File: src/rtl/sys_reg_node.sv
// System register node on the star: ID, free-running CYCLE counter, CTRL, sticky STATUS
// and four privilege-gated SCRATCH registers, each access answered exactly one cycle later.
module sys_reg_node #(
  parameter logic [63:0] ID_VALUE       = 64'h0000_0000_0000_0000,
  parameter logic [1:0]  SCRATCH_PLEVEL = 2'd2
) (
  input  logic        clk,
  input  logic        rst,
  input  logic        rd_en,
  input  logic [2:0]  rd_regnum,
  input  logic [1:0]  rd_plevel,
  output logic        rd_valid,
  output logic [63:0] rd_val,
  output logic        rd_fault,
  input  logic        wr_en,
  input  logic [2:0]  wr_regnum,
  input  logic [1:0]  wr_plevel,
  input  logic [63:0] wr_val,
  output logic        wr_ack,
  output logic        wr_fault,
  output logic [63:0] ctrl_out
);

  localparam logic [2:0] REG_ID     = 3'd0;
  localparam logic [2:0] REG_CYCLE  = 3'd1;
  localparam logic [2:0] REG_CTRL   = 3'd2;
  localparam logic [2:0] REG_STATUS = 3'd3;
  localparam logic [1:0] PLEVEL_MAX = 2'd3;

  logic [63:0] cycle_q;
  logic [63:0] ctrl_q;
  logic [1:0]  status_q;
  logic [63:0] scratch_q [4];

  logic        rd_allowed;
  logic        wr_allowed;
  logic        wr_go;
  logic [63:0] rd_data;
  logic [63:0] cycle_next;
  logic [1:0]  status_set;
  logic [1:0]  status_clr;
  logic [1:0]  status_next;

  assign rd_allowed = ~rd_regnum[2] | (rd_plevel >= SCRATCH_PLEVEL);

  always_comb begin
    wr_allowed = 1'b0;
    if (wr_regnum == REG_ID)
      wr_allowed = 1'b0;
    else if (!wr_regnum[2])
      wr_allowed = (wr_plevel == PLEVEL_MAX);
    else
      wr_allowed = (wr_plevel >= SCRATCH_PLEVEL);
  end

  assign wr_go = wr_en & wr_allowed;

  // Read mux sees only pre-edge state, so a same-cycle write is never forwarded.
  always_comb begin
    rd_data = '0;
    case (rd_regnum)
      REG_ID:     rd_data = ID_VALUE;
      REG_CYCLE:  rd_data = cycle_q;
      REG_CTRL:   rd_data = ctrl_q;
      REG_STATUS: rd_data = {62'd0, status_q};
      default:    rd_data = scratch_q[rd_regnum[1:0]];
    endcase
  end

  always_comb begin
    cycle_next = cycle_q;
    if (wr_go && wr_regnum == REG_CYCLE)
      cycle_next = wr_val;
    else if (ctrl_q[0])
      cycle_next = cycle_q + 64'd1;
  end

  // Set wins over write-1-to-clear when both hit the same bit in one cycle.
  always_comb begin
    status_set  = {wr_en & ~wr_allowed, rd_en & ~rd_allowed};
    status_clr  = (wr_go && wr_regnum == REG_STATUS) ? wr_val[1:0] : 2'b00;
    status_next = (status_q & ~status_clr) | status_set;
  end

  always_ff @(posedge clk) begin
    if (rst) begin
      rd_valid <= 1'b0;
      rd_val   <= '0;
      rd_fault <= 1'b0;
      wr_ack   <= 1'b0;
      wr_fault <= 1'b0;
      cycle_q  <= '0;
      ctrl_q   <= 64'h1;
      status_q <= 2'b00;
      for (int i = 0; i < 4; i++)
        scratch_q[i] <= '0;
    end else begin
      rd_valid <= rd_en;
      rd_fault <= rd_en & ~rd_allowed;
      rd_val   <= (rd_en && rd_allowed) ? rd_data : '0;
      wr_ack   <= wr_en;
      wr_fault <= wr_en & ~wr_allowed;
      cycle_q  <= cycle_next;
      status_q <= status_next;
      if (wr_go && wr_regnum == REG_CTRL)
        ctrl_q <= wr_val;
      if (wr_go && wr_regnum[2])
        scratch_q[wr_regnum[1:0]] <= wr_val;
    end
  end

  assign ctrl_out = ctrl_q;

endmodule
File: config.mk
export PLATFORM = asap7
export DESIGN_NAME = sys_reg_node
export DESIGN_NICKNAME = d
export VERILOG_FILES = /design/src/rtl/sys_reg_node.sv
export SDC_FILE = /design/constraint.sdc
export NUM_CORES = 1
export LEC_CHECK = 0
export BUFFER_PORTS_ARGS = -buffer_cell BUFx2_ASAP7_75t_R
export CAP_MARGIN = 20
export CORE_AREA = 1 1 25.4 35.3
export CORNER = TC
export DETAILED_ROUTE_END_ITERATION = 7
export DIE_AREA = 0 0 26.4 36.3
export PLACE_DENSITY = 0.66
export SLEW_MARGIN = 40
export SYNTH_ARGS = -nofsm -noshare
export SYNTH_HDL_FRONTEND = slang
export SYNTH_SLANG_ARGS = --single-unit
File: constraint.sdc
# times in ps, capacitances in fF
create_clock -name clk -period 410 [get_ports clk]
set_input_delay 61.5 -clock clk [delete_from_list [all_inputs] [get_ports clk]]
set_output_delay 61.5 -clock clk [all_outputs]
set_load 5 [all_outputs]
== Word-level counts from Yosys, hierarchy flattened ==
Memory sizes are Yosys's and may differ from the RTL's.
Cells that the tools add are included.

* Word-level logic and storage cells: 54
* Latch bits: 0
* Bits in writable memories: 256
* Memory bits (read-only): 0
* Output and inout port bits: 132
* Memories kept: 1
* Register bits: 198
* Input bits: 78

* Multipliers: 0
* $lt $le $gt $ge: 2
* Bitwise operators: 11
* Divide/modulo/power cells: 0
* Multiplexer cells: 14
* Reductions and logical operators: 10
* Shifts and indexed selects: 0
* Eq/ne operators: 7
* Add/subtract/negate cells: 1

{| class="wikitable"
|+ Memories
! name !! words !! bits a word !! rd ports !! clocked after memory_dff !! wr ports !! line !! RTL
|-
| scratch_q || 4 || 64 || 1 || 0 || 4 || 33 || <nowiki>logic [63:0] scratch_q [4];</nowiki>
|}

{| class="wikitable"
|+ Operators by type and width
! kind !! number
|-
| 64-bit case mux with 4 select lines || 1
|-
| 64-bit 2-to-1 mux || 3
|-
| 64-bit by 1-bit adder with 64-bit output (second input constant) || 1
|-
| 64-bit OR reduction || 1
|-
| 3-bit by 2-bit equality test with 1-bit output (second input constant) || 4
|-
| 1-bit 2-to-1 mux || 8
|-
| 3-bit by 1-bit equality test with 1-bit output (second input constant) || 2
|-
| 3-bit zero test || 2
|-
| 1-bit logical AND || 5
|-
| 2-bit greater-or-equal comparator (second input constant) || 2
|-
| 2-bit 2-to-1 mux || 2
|-
| 1-bit NOT || 4
|-
| 1-bit AND || 3
|-
| 2-bit AND || 1
|-
| 2-bit equality test (second input constant) || 1
|-
| 2-bit NOT || 1
|-
| 2-bit bitwise OR || 1
|-
| 2-bit nonzero test || 1
|-
| 2-bit OR reduction || 1
|-
| 1-bit bitwise OR || 1
|}

== Longest topological paths before layout ==
Gate-level depths: netlist (run 1).

* Depth after elaboration: 10
* Gate-level depth with buffers: 9
* Depth with buffers taken out: 6

== Worst setup path before layout (run 1) ==
Ideal clock, no wire load.

* Kind: register -> register
* From: register cycle_q[3]
* To: register cycle_q[49]
* Library setup time: 20.3 ps
* Data required time: 389.7 ps
* Path slack: 27.2 ps
* Path buffers: 3
* Arrival: 362.5 ps
* Cell stages (with the launch flop): 10
* Cell sequence: DFFHQNx1 -> OR5x1 -> BUFx3 -> OR5x1 -> BUFx3 -> OR4x1 -> BUFx6f -> OR4x1 -> NAND2x1 -> AO32x2

* Cells in the longest elaborated chain, start to end: 3

{| class="wikitable"
|+ Ends and longest elaborated chain
! what !! line !! RTL
|-
| start: declaration || 30 || <nowiki>logic [63:0] cycle_q;</nowiki>
|-
| start signal: assignment || 103 || <nowiki>cycle_q <= cycle_next;</nowiki>
|-
| 64-bit by 1-bit adder with 64-bit output || 75 || <nowiki>cycle_next = cycle_q + 64'd1;</nowiki>
|-
| 64-bit 2-to-1 mux || 74 || <nowiki>else if (ctrl_q[0])</nowiki>
|-
| 64-bit 2-to-1 mux || 72 || <nowiki>if (wr_go && wr_regnum == REG_CYCLE)</nowiki>
|}

No other way between the ends. The select of a mux whose other input is x is not followed.
A chain may end at the register's enable or synchronous reset.

== Worst setup path in the final report (run 1) ==
* From: register cycle_q[4]
* To: register cycle_q[23]

Same word-level chain as after synthesis.

==> summary.md, run 1 <==
| Metric | Value |
|---|---|
| Worst Tran Pin Value | `202 ps` |
| Clock-pin slew on the worst setup and hold paths | `18 ps` |
| Final setup TNS | `0 ps` |
| Max_cap viols | `0` |
| Syn Inst Count | `2465` |
| Detail Route Antenna Nets | `0` |
| First-pass GRT wire length | `12.1 mm` |
| Int Pwr | `1910 uW` |
| Type of the worst setup path | `reg -> reg` |
| Vias in the first global route | `21400` |
| Layout Utilization | `41.4%` |
| Crit-path slowest cell | `OR5x1` |
| DR iter-0 viols | `577` |
| Worst hold path stage count | `4` |
| Most numerous cell in the Yosys netlist | `DFFHQNx1` |
| Crit path max fanout | `8` |
| Synthesized area | `313 um^2` |
| Largest net degree at the start of global routing | `131` |
| WP data arrival | `458 ps` |
| Clock power share | `36.0%` |
| Final min period | `385 ps` |
| Yosys warning count | `1` |
| Max Fclk | `2.60 GHz` |
| DIE AREA | `958 um^2` |
| Routed len/inst | `2.80 um` |
| Crit-path max cell delay | `76 ps` |
| CTS tree | `done` |
| Worst min-delay path class | `in -> reg` |
| Setup-failing EPs final | `0` |
| DRC viols | `0` |
| Die Ht | `36.3 um` |
| Overall routing resource usage | `9.78%` |
| Sequential share of power | `53.9%` |
| Most frequent cells after synthesis | `454 x DFFHQNx1, 391 x INVx1, 266 x OA211x2` |
| Pins Over Slew Limit | `0` |
| P_sw | `617 uW` |
| Switching Fraction | `24.4%` |
| Syn Area/Cell | `0.127 um^2` |
| Final Hold Fails | `0` |
| Slew HR | `36.7%` |
| VDD IR max | `3.17 mV` |
| Synth area leader | `DFFHQNx1` |
| Worst Setup Start Kind | `register` |
| R2R setup slack | `25 ps` |
| Initial Util | `37.7%` |
| CTS Sinks | `454` |
| Family with the most delay on the worst path | `simple AND/OR/NAND/NOR gates` |
| Die width | `26.4 um` |
| H-tree depth | `1` |
| Seq/Total Area, Yosys | `42.3%` |
| Share of layout cells above drive strength 1 | `33.4%` |
| Worst min-delay path startpoint | `rd_plevel[1]` |
| FF-to-FF End | `cycle_q[23]$_SDFFE_PP0P_` |
| Worst-Skew Late Latency | `97 ps` |
| Grt ovf | `0` |
| Vias post-DR | `23400` |
| Core footprint | `829 um^2` |
| I/O Pins | `210` |
| Buffer depth of the longest clock path | `3` |
| I/O Buffers | `208` |
| Final nets | `2697` |
| Worst r2r path cells | `6` |
| N_diodes | `0` |
| Most numerous cell on the critical path | `OR5x1` |
| Fin crit share | `94.0%` |
| Row count | `126` |
| CP endpoint kind | `register` |
| Pwr dens | `7380 mW/mm^2` |
| Crit path required time | `482 ps` |
| Worst reg2reg path startpoint | `cycle_q[4]$_SDFFE_PP0P_` |
| Combinational Power Share | `10.1%` |
| Share of flip-flops with an asynchronous set or reset | `0%` |
| Final Instance Area | `343 um^2` |
| TritonRoute pass-1 iters | `4` |
| TritonCTS Buffers | `24` |
| Post-DP HPWL | `5.37 mm` |
| Main area contributors after synthesis | `DFFHQNx1 42%, OA211x2 9.9%, NAND2x1 6.4%` |
| # resized after CTS | `0` |
| DP Area | `327 um^2` |
| Crit path buffers/inverters | `0` |
| Clock Skew | `10.2 ps` |
| Vias per cell | `8.11` |
| FF+latch count, synth | `454` |
| GPL Wtd Cong | `0.580` |
| Primary FF master, synth | `DFFHQNx1` |
| Pleak | `0.331 uW` |
| RSZ-0062 raised after global routing | `no` |
| Layout fillers | `3960` |
| Status | `complete, no violations` |
| Worst-path cell chain | `OR5x1, OR5x1, OR3x1, OA21x2, OR4x1, AOI21x1` |
| Syn-to-layout area delta | `9.64%` |
| Post-synth top area share | `42.3%` |
| Yosys cell types | `31` |
| Worst Hold Endpoint | `rd_fault$_SDFF_PP0_` |
| Post-Route WL | `8.08 mm` |
| Syn_nets | `2543` |
| Root buffer cell | `BUFx8` |
kinds of logic after synthesis:
group           Yosys count  synth area share [%]
compound gates          841                  30.6
buf+inv                 606                  10.5
simple gates            552                  15.9
flops                   454                  42.3
xor+xnor                 12                 0.616
worst min-delay path: stages:
cell and delay [ps]:
BUFx2 14, BUFx2 18, INVx1 7, AND3x1 15
how the worst max path moves through the flow:
stage / startpoint / end / slack, ps / depth (start not counted)
after floorplan: cycle_q[3]$_SDFFE_PP0P_ / cycle_q[49]$_SDFFE_PP0P_ / 27 / 9
after global placement: cycle_q[4]$_SDFFE_PP0P_ / cycle_q[49]$_SDFFE_PP0P_ / 30 / 6
after detailed placement: cycle_q[4]$_SDFFE_PP0P_ / cycle_q[55]$_SDFFE_PP0P_ / 30 / 6
after CTS: ctrl_out[0]$_SDFFE_PP1P_ / ctrl_out[0] / 22 / 2
after global routing: ctrl_out[0]$_SDFFE_PP1P_ / ctrl_out[0] / 15 / 2
final: cycle_q[4]$_SDFFE_PP0P_ / cycle_q[23]$_SDFFE_PP0P_ / 25 / 6
routing by layer:
layer  GRT usage (%)  up-vias  routed length, um  share of wire [%]
M7             0.225        -                 22               0.27
M6                 0        4                  0                  0
M5              1.90        4                219                2.7
M4              1.47      168                704                8.7
M3              21.5     1436               4160                 51
M2              22.1    13000               2980                 37
M1                 -     8811                  -                  -
stage by stage:
step | std cells | total power [uW] | hold slack, ps | setup slack, ps
floorplan | 2465 | 1590 | 62.0 | 27.2
global placement | 2771 | 1640 | 63.2 | 29.5
detailed placement | 2771 | 1650 | 63.2 | 30.3
CTS | 2882 | 2530 | 0.970 | 22.5
global route | 2887 | 2580 | 0.887 | 15.3
finish | 2887 | 2530 | 5.11 | 24.7
power by group through the flow:
stage	Sequential, uW	Combinational [uW]	Clock, uW
2_1_floorplan	1410	179	0
3_3_place_gp	1410	235	0
3_5_place_dp	1410	237	0
4_1_cts	1360	250	915
5_1_grt	1360	267	951
6_report	1360	256	911
final cells by class:
type	count	area [um^2]	area share, %
flip-flops and latches	454	132	38.6
well taps	252	7.35	2.14
repair buffers	343	29.1	8.49
inverters	391	17.2	5.01
clock inverters	4	0.321	0.0936
multi-input cells	1405	147	43.0
clock buffers	38	9.07	2.65
layout by cell type, fill, tap and decap left out, types with 5 or more instances in the layout:
master,netlist,routed
XNOR2x2,6,6
OR3x1,114,114
BUFx2,212,283
INVx1,391,388
BUFx6f,1,16
AO22x1,123,123
AND3x1,63,63
DFFHQNx1,454,453
XOR2x2,6,6
AND2x2,28,28
OA21x2,153,153
OAI21x1,65,65
OAI22x1,62,62
OR5x1,21,21
OR4x1,48,48
AO21x1,139,139
NOR2x1,13,13
NAND2x1,230,230
BUFx3,2,44
BUFx16f,0,24
AO32x1,24,24
OR2x2,29,29
OA211x2,266,266
BUFx24,0,5
state kept, by name, indices dropped and copies added, names as in the netlist:
register / count
wr_ack: 1
status_q: 2
rd_val: 64
wr_fault: 1
cycle_q: 64
rd_valid: 1
rd_fault: 1
scratch_q: 256
ctrl_out: 64
what timing repair did:
action	in CTS	in global routing
setup buffers	0	0
hold endpoints to repair	264	0
hold buffers	69	0
Note: power is estimated with default switching activity, not from simulation.
==> run 2: changes to the inputs <==
--- a/config.mk
+++ b/config.mk
@@ -5,13 +5,16 @@
 export SDC_FILE = /design/constraint.sdc
 export NUM_CORES = 1
 export LEC_CHECK = 0
+export ABC_AREA = 1
+export ABC_CLOCK_PERIOD_IN_PS = 410
 export BUFFER_PORTS_ARGS = -buffer_cell BUFx2_ASAP7_75t_R
 export CAP_MARGIN = 20
-export CORE_AREA = 1 1 25.4 35.3
+export CORE_AREA = 1 1 26.1 36.3
 export CORNER = TC
 export DETAILED_ROUTE_END_ITERATION = 7
-export DIE_AREA = 0 0 26.4 36.3
-export PLACE_DENSITY = 0.66
+export DIE_AREA = 0 0 27.1 37.3
+export HOLD_SLACK_MARGIN = 15.0
+export PLACE_DENSITY = 0.65
 export SLEW_MARGIN = 40
 export SYNTH_ARGS = -nofsm -noshare
 export SYNTH_HDL_FRONTEND = slang
==> summary.md, run 2 <==
| Metric | Value |
|---|---|
| CTS tree | `done` |
| Post-Route WL | `8.51 mm` |
| Row count | `130` |
| Primary FF master, synth | `DFFHQNx1` |
| Worst-path cell chain | `NOR2x2, NAND2x1, NOR2x1, NAND2x1, NOR2x1, XOR2x2, AOI21x1, AOI21x1` |
| Pleak | `0.338 uW` |
| Largest net degree at the start of global routing | `68` |
| Final worst setup slack | `63.8 ps` |
| I/O Pins | `210` |
| Pins Over Slew Limit | `0` |
| First-pass GRT wire length | `12.5 mm` |
| Worst min-delay path class | `in -> reg` |
| Syn-to-layout area delta | `11.1%` |
| CP endpoint kind | `register` |
| Crit-path slowest cell | `DFFHQNx1` |
| TritonRoute pass-1 iters | `4` |
| Share of flip-flops with an asynchronous set or reset | `0%` |
| Syn Area/Cell | `0.119 um^2` |
| H-tree depth | `1` |
| Max reg flops | `256` |
| Seq/Total Area, Yosys | `40.0%` |
| CTS Sinks | `454` |
| Worst Setup Start Kind | `register` |
| Most frequent cells after synthesis | `539 x INVx1, 454 x DFFHQNx1, 327 x NOR2x1` |
| Post-DP HPWL | `5.86 mm` |
| Share of layout cells above drive strength 1 | `25.8%` |
| Final setup TNS | `0 ps` |
| Die Ht | `37.3 um` |
| Top reg by flops | `scratch_q` |
| Synth area leader | `DFFHQNx1` |
| Vias post-DR | `24300` |
| I/O Buffers | `208` |
| TritonCTS Buffers | `24` |
| Fin crit share | `84.5%` |
| Die width | `27.1 um` |
| Syn_nets | `2854` |
| Final nets | `3082` |
| Setup-failing EPs final | `0` |
| Min Hold Slack | `19.6 ps` |
| Pwr dens | `7310 mW/mm^2` |
| Yosys cell types | `28` |
| # resized after CTS | `0` |
| Initial Util | `37.6%` |
| RSZ-0062 raised after global routing | `no` |
| DRC viols | `0` |
| Core footprint | `879 um^2` |
| Syn Inst Count | `2776` |
| Status | `complete, no violations` |
| Vias per cell | `7.41` |
| Most frequent cells in the layout | `533 x INVx1, 454 x DFFHQNx1, 327 x NOR2x1` |
| Most numerous cell in the Yosys netlist | `INVx1` |
| Crit-path max cell delay | `72 ps` |
| Commonest non-fill, non-tap cell in the layout | `INVx1` |
| Family with the most delay on the worst path | `simple AND/OR/NAND/NOR gates` |
| Buffer depth of the longest clock path | `3` |
| Routed len/inst | `2.59 um` |
| Worst Tran Pin Value | `273 ps` |
| Postcts setup bufs | `0` |
| Synthesized area | `331 um^2` |
| Grt ovf | `0` |
| Yosys warning count | `1` |
| Clock Skew | `11.4 ps` |
| FF+latch count, synth | `454` |
| Detail Route Antenna Nets | `0` |
| GPL Wtd Cong | `0.584` |
| Clock-pin slew on the worst setup and hold paths | `22 ps` |
| DR iter-0 viols | `542` |
| Slew HR | `14.7%` |
| Post-synth top area share | `40.0%` |
| Final non-filler cell total | `3282` |
| CP Depth | `8` |
| Max Fclk | `2.89 GHz` |
| Type of the worst setup path | `reg -> reg` |
| Worst hold path stage count | `4` |
| Main area contributors after synthesis | `DFFHQNx1 40%, NOR2x1 8.6%, INVx1 7.1%` |
| Max_cap viols | `0` |
| DIE AREA | `0.00101 mm^2` |
| Crit path max fanout | `5` |
| Root buffer cell | `BUFx8` |
| N_diodes | `0` |
| Placement Setup Slack | `45.8 ps` |
| WP data arrival | `425 ps` |
| Layout Utilization | `41.8%` |
| Final min period | `346 ps` |
| VDD IR max | `3.77 mV` |
| Placed cells | `3114` |
| Crit path required time | `488 ps` |
| Final Hold Fails | `0` |
| Worst-Skew Late Latency | `99 ps` |
| Overall routing resource usage | `9.83%` |
| Crit path buffers/inverters | `0` |
| Vias in the first global route | `21600` |
| Worst r2r path cells | `8` |
==> run 2: cell count changes after synthesis, sizes merged, moves of 31 or more <==
cell	previous run	this run
NOR2	13	330
OA211	266	82
INV	391	542
AOI21	3	134
AO21	139	264
AO22	123	5
AO221	3	118
OR3	114	14
AND3	63	141
OAI22	62	0
OA21	153	209
OAI21	65	15
OR4	48	1
BUF	215	184
==> run 2: final cells by class <==
cell class              count  area, um^2
repair buffers            386        31.4
multi-input cells        1596         161
flip-flops and latches    454         132
inverters                 542        23.9
clock buffers              38        11.1
well taps                 260        7.58
clock inverters             6        1.05
fillers                  4561         512
==> run 2: cell families (layout without fill, tap and decap cells) <==
group | after synthesis | count (layout) | share of synthesized area, %
XOR/XNOR | 23 | 23 | 1.11
flip-flops | 454 | 454 | 40.0
buffers and inverters | 726 | 972 | 11.5
AND/OR/NAND/NOR | 727 | 727 | 19.7
AO/OA/AOI/OAI | 846 | 846 | 27.7
==> run 2: power breakdown <==
group | internal, uW | leakage (uW) | total (uW) | switching [uW]
Clock | 586 | 0.0182 | 1070 | 485
Sequential | 1330 | 0.0996 | 1340 | 8.54
Combinational | 109 | 0.220 | 276 | 167
Total | 2030 | 0.338 | 2690 | 660
==> run 2: worst register-to-register path: stages (launching register included) <==
cell	delay, ps
DFFHQNx1	72
NOR2x2	26
NAND2x1	33
NOR2x1	38
NAND2x1	45
NOR2x1	43
XOR2x2	43
AOI21x1	10
AOI21x1	17
==> run 2: routing by layer <==
metal  global-route usage [%]  wire, um  vias up  part of all wire (%)
M5                       1.48       153        0                   1.8
M4                       1.58       762      151                   8.9
M6                          0         0        0                     0
M7                          0         0        -                     0
M2                       22.5      3210    13400                    38
M3                       21.7      4390     1359                    52
M1                          -         -     9443                     -
==> run 2: timing repair <==
| action | in CTS | in global routing |
|---|---|---|
| hold buffers | 110 | 8 |
| endpoints found under the setup margin | 0 | 0 |
| endpoints found under the hold margin | 300 | 10 |
==> run 2: path summary, 6_finish.rpt <==
| path | from | end | slack, ps |
|---|---|---|---|
| worst min register to register | scratch_q[3][54]$_DFFE_PP_ | scratch_q[3][54]$_DFFE_PP_ | 64 |
| worst min-delay path | wr_val[32] | scratch_q[1][32]$_SDFFCE_PN0P_ | 20 |
| worst max register to register | cycle_q[0]$_SDFFE_PP0P_ | cycle_q[32]$_SDFFE_PP0P_ | 64 |
| worst max-delay path | cycle_q[0]$_SDFFE_PP0P_ | cycle_q[32]$_SDFFE_PP0P_ | 64 |
==> run 2: per-stage QoR <==
step / power, uW / instance area, um^2
after detailed placement: 1640 / 345
after floorplan: 1580 / 331
after global routing: 2740 / 368
after global placement: 1640 / 345
final: 2690 / 368
after CTS: 2700 / 366
==> run 3: changes to the inputs <==
--- a/config.mk
+++ b/config.mk
@@ -6,7 +6,7 @@
 export NUM_CORES = 1
 export LEC_CHECK = 0
 export ABC_AREA = 1
-export ABC_CLOCK_PERIOD_IN_PS = 410
+export ABC_CLOCK_PERIOD_IN_PS = 300
 export BUFFER_PORTS_ARGS = -buffer_cell BUFx2_ASAP7_75t_R
 export CAP_MARGIN = 20
 export CORE_AREA = 1 1 26.1 36.3
@@ -14,7 +14,7 @@
 export DETAILED_ROUTE_END_ITERATION = 7
 export DIE_AREA = 0 0 27.1 37.3
 export HOLD_SLACK_MARGIN = 15.0
-export PLACE_DENSITY = 0.65
+export PLACE_DENSITY = 0.67
 export SLEW_MARGIN = 40
 export SYNTH_ARGS = -nofsm -noshare
 export SYNTH_HDL_FRONTEND = slang
==> constraint.sdc (replaced) <==
# times in ps, capacitances in fF
create_clock -name clk -period 300 [get_ports clk]
set_input_delay 45 -clock clk [delete_from_list [all_inputs] [get_ports clk]]
set_output_delay 45 -clock clk [all_outputs]
set_load 5 [all_outputs]
==> summary.md, run 3 (synthesis gave the netlist of run 2 again) <==
| Metric | Value |
|---|---|
| Routed len/inst | `2.49 um` |
| Worst Hold Endpoint | `scratch_q[0][59]$_SDFFCE_PN0P_` |
| Buffer depth of the longest clock path | `3` |
| Largest net degree at the start of global routing | `68` |
| I/O Buffers | `208` |
| Post-DP HPWL | `5.96 mm` |
| Max Fclk | `3.40 GHz` |
| N_diodes | `0` |
| Max reg flops | `256` |
| Initial Util | `37.6%` |
| Worst-Skew Late Latency | `99 ps` |
| Top reg by flops | `scratch_q` |
| Commonest non-fill, non-tap cell in the layout | `INVx1` |
| I/O Pins | `210` |
| Post-Route WL | `8.53 mm` |
| Core footprint | `879 um^2` |
| Postcts setup bufs | `0` |
| Vias in the first global route | `22700` |
| Clock-pin slew on the worst setup and hold paths | `21 ps` |
| GPL Wtd Cong | `0.597` |
| Detail Route Antenna Nets | `0` |
| DRC viols | `0` |
| Vias per cell | `7.27` |
| Pins Over Slew Limit | `0` |
| CP endpoint kind | `register` |
| Die width | `27.1 um` |
| Final min period | `294 ps` |
| Status | `complete, no violations` |
| Overall routing resource usage | `9.89%` |
| Grt ovf | `0` |
| FF-to-FF End | `cycle_q[40]$_SDFFE_PP0P_` |
| Max_cap viols | `0` |
| Type of the worst setup path | `reg -> reg` |
| Setup-failing EPs final | `0` |
| R2R setup slack | `6 ps` |
| DIE AREA | `0.00101 mm^2` |
| Final setup TNS | `0 ps` |
| Worst min-delay path startpoint | `wr_val[59]` |
| Crit path max fanout | `6` |
| First-pass GRT wire length | `12.7 mm` |
| Placed cells | `3176` |
| Clock Skew | `12.3 ps` |
| Overall power | `3640 uW` |
| Pleak | `0.361 uW` |
| Final non-filler cell total | `3421` |
| H-tree depth | `1` |
| Final nets | `3221` |
| Crit path required time | `378 ps` |
| Worst reg2reg path startpoint | `cycle_q[0]$_SDFFE_PP0P_` |
| WP data arrival | `372 ps` |
| Worst min-delay path class | `in -> reg` |
| Row count | `130` |
| Worst r2r path cells | `9` |
| VDD IR max | `4.94 mV` |
| TritonRoute pass-1 iters | `4` |
| Slew HR | `50.3%` |
| Worst hold path stage count | `5` |
| Root buffer cell | `BUFx8` |
| Final Hold Fails | `0` |
| CTS tree | `done` |
| TritonCTS Buffers | `24` |
| Syn-to-layout area delta | `14.9%` |
| Die Ht | `37.3 um` |
| RSZ-0062 raised after global routing | `yes` |
| Vias post-DR | `24900` |
| Pwr dens | `9560 mW/mm^2` |
| Fin crit share | `97.9%` |
| Share of layout cells above drive strength 1 | `29.5%` |
| Most frequent cells in the layout | `532 x INVx1, 454 x DFFHQNx1, 407 x BUFx2` |
| Worst Tran Pin Value | `159 ps` |
| Worst Setup Start Kind | `register` |
| CTS Sinks | `454` |
| DR iter-0 viols | `591` |
run 3: what timing repair did:
action,CTS,global route
hold buffers,199,2
setup endpoints to repair,17,23
resized for setup,6,6
pin swaps,1,2
endpoints found under the hold margin,390,3
run 3: final cells by class:
type                            instances  area, um^2
Fill cell                            4510         499
Multi-Input combinational cell       1596         161
Sequential cell                       454         132
Timing Repair Buffer                  525        44.2
Inverter                              542        23.9
Clock buffer                           33        9.97
Tap cell                              260        7.58
Clock inverter                         11        1.04
run 3: worst max-delay path by stage:
stage,cells past startpoint,to,from
after floorplan,8,cycle_q[32]$_SDFFE_PP0P_,cycle_q[0]$_SDFFE_PP0P_
after global placement,10,scratch_q[0][6]$_SDFFCE_PN0P_,wr_regnum[2]
after detailed placement,10,scratch_q[0][6]$_SDFFCE_PN0P_,wr_regnum[2]
after CTS,10,cycle_q[49]$_SDFFE_PP0P_,cycle_q[0]$_SDFFE_PP0P_
after global routing,10,cycle_q[49]$_SDFFE_PP0P_,cycle_q[9]$_SDFFE_PP0P_
final,9,cycle_q[40]$_SDFFE_PP0P_,cycle_q[0]$_SDFFE_PP0P_
run 3: report_power, final:
part | switching [uW] | leakage [uW] | total [uW] | internal, uW
Combinational | 234 | 0.244 | 405 | 171
Clock | 665 | 0.0170 | 1390 | 730
Sequential | 11.1 | 0.0996 | 1840 | 1820
run 3: critical path, cell delays in order (launching register included):
cell	delay, ps
DFFHQNx1	63
NOR2x2	23
NAND2x1	24
NOR2x2	26
NAND2x1	29
NOR2x2	30
AND2x2	33
NOR2x1	14
AOI21x1	12
AOI21x1	14
run 3: per-stage QoR:
step | hold WS [ps] | utilization (%) | cell area [um^2] | worst slack, ps
6_report | 18.9 | 43.2 | 380 | 6.30
5_1_grt | 15.5 | 43.2 | 380 | -2.15
4_1_cts | 15.1 | 43.2 | 380 | 1.18
3_5_place_dp | 64.2 | 40.2 | 354 | -8.97
3_3_place_gp | 63.8 | 40.2 | 353 | -7.85
2_1_floorplan | 52.0 | - | 331 | 8.64
run 3: layer usage:
| layer | track usage [%] | wire length [um] | vias up |
|---|---|---|---|
| M1 | - | - | 9721 |
| M2 | 22.4 | 3180 | 13600 |
| M3 | 21.8 | 4390 | 1340 |
| M4 | 1.62 | 743 | 176 |
| M5 | 1.74 | 202 | 2 |
| M6 | 0 | 0 | 2 |
| M7 | 0.104 | 10 | - |
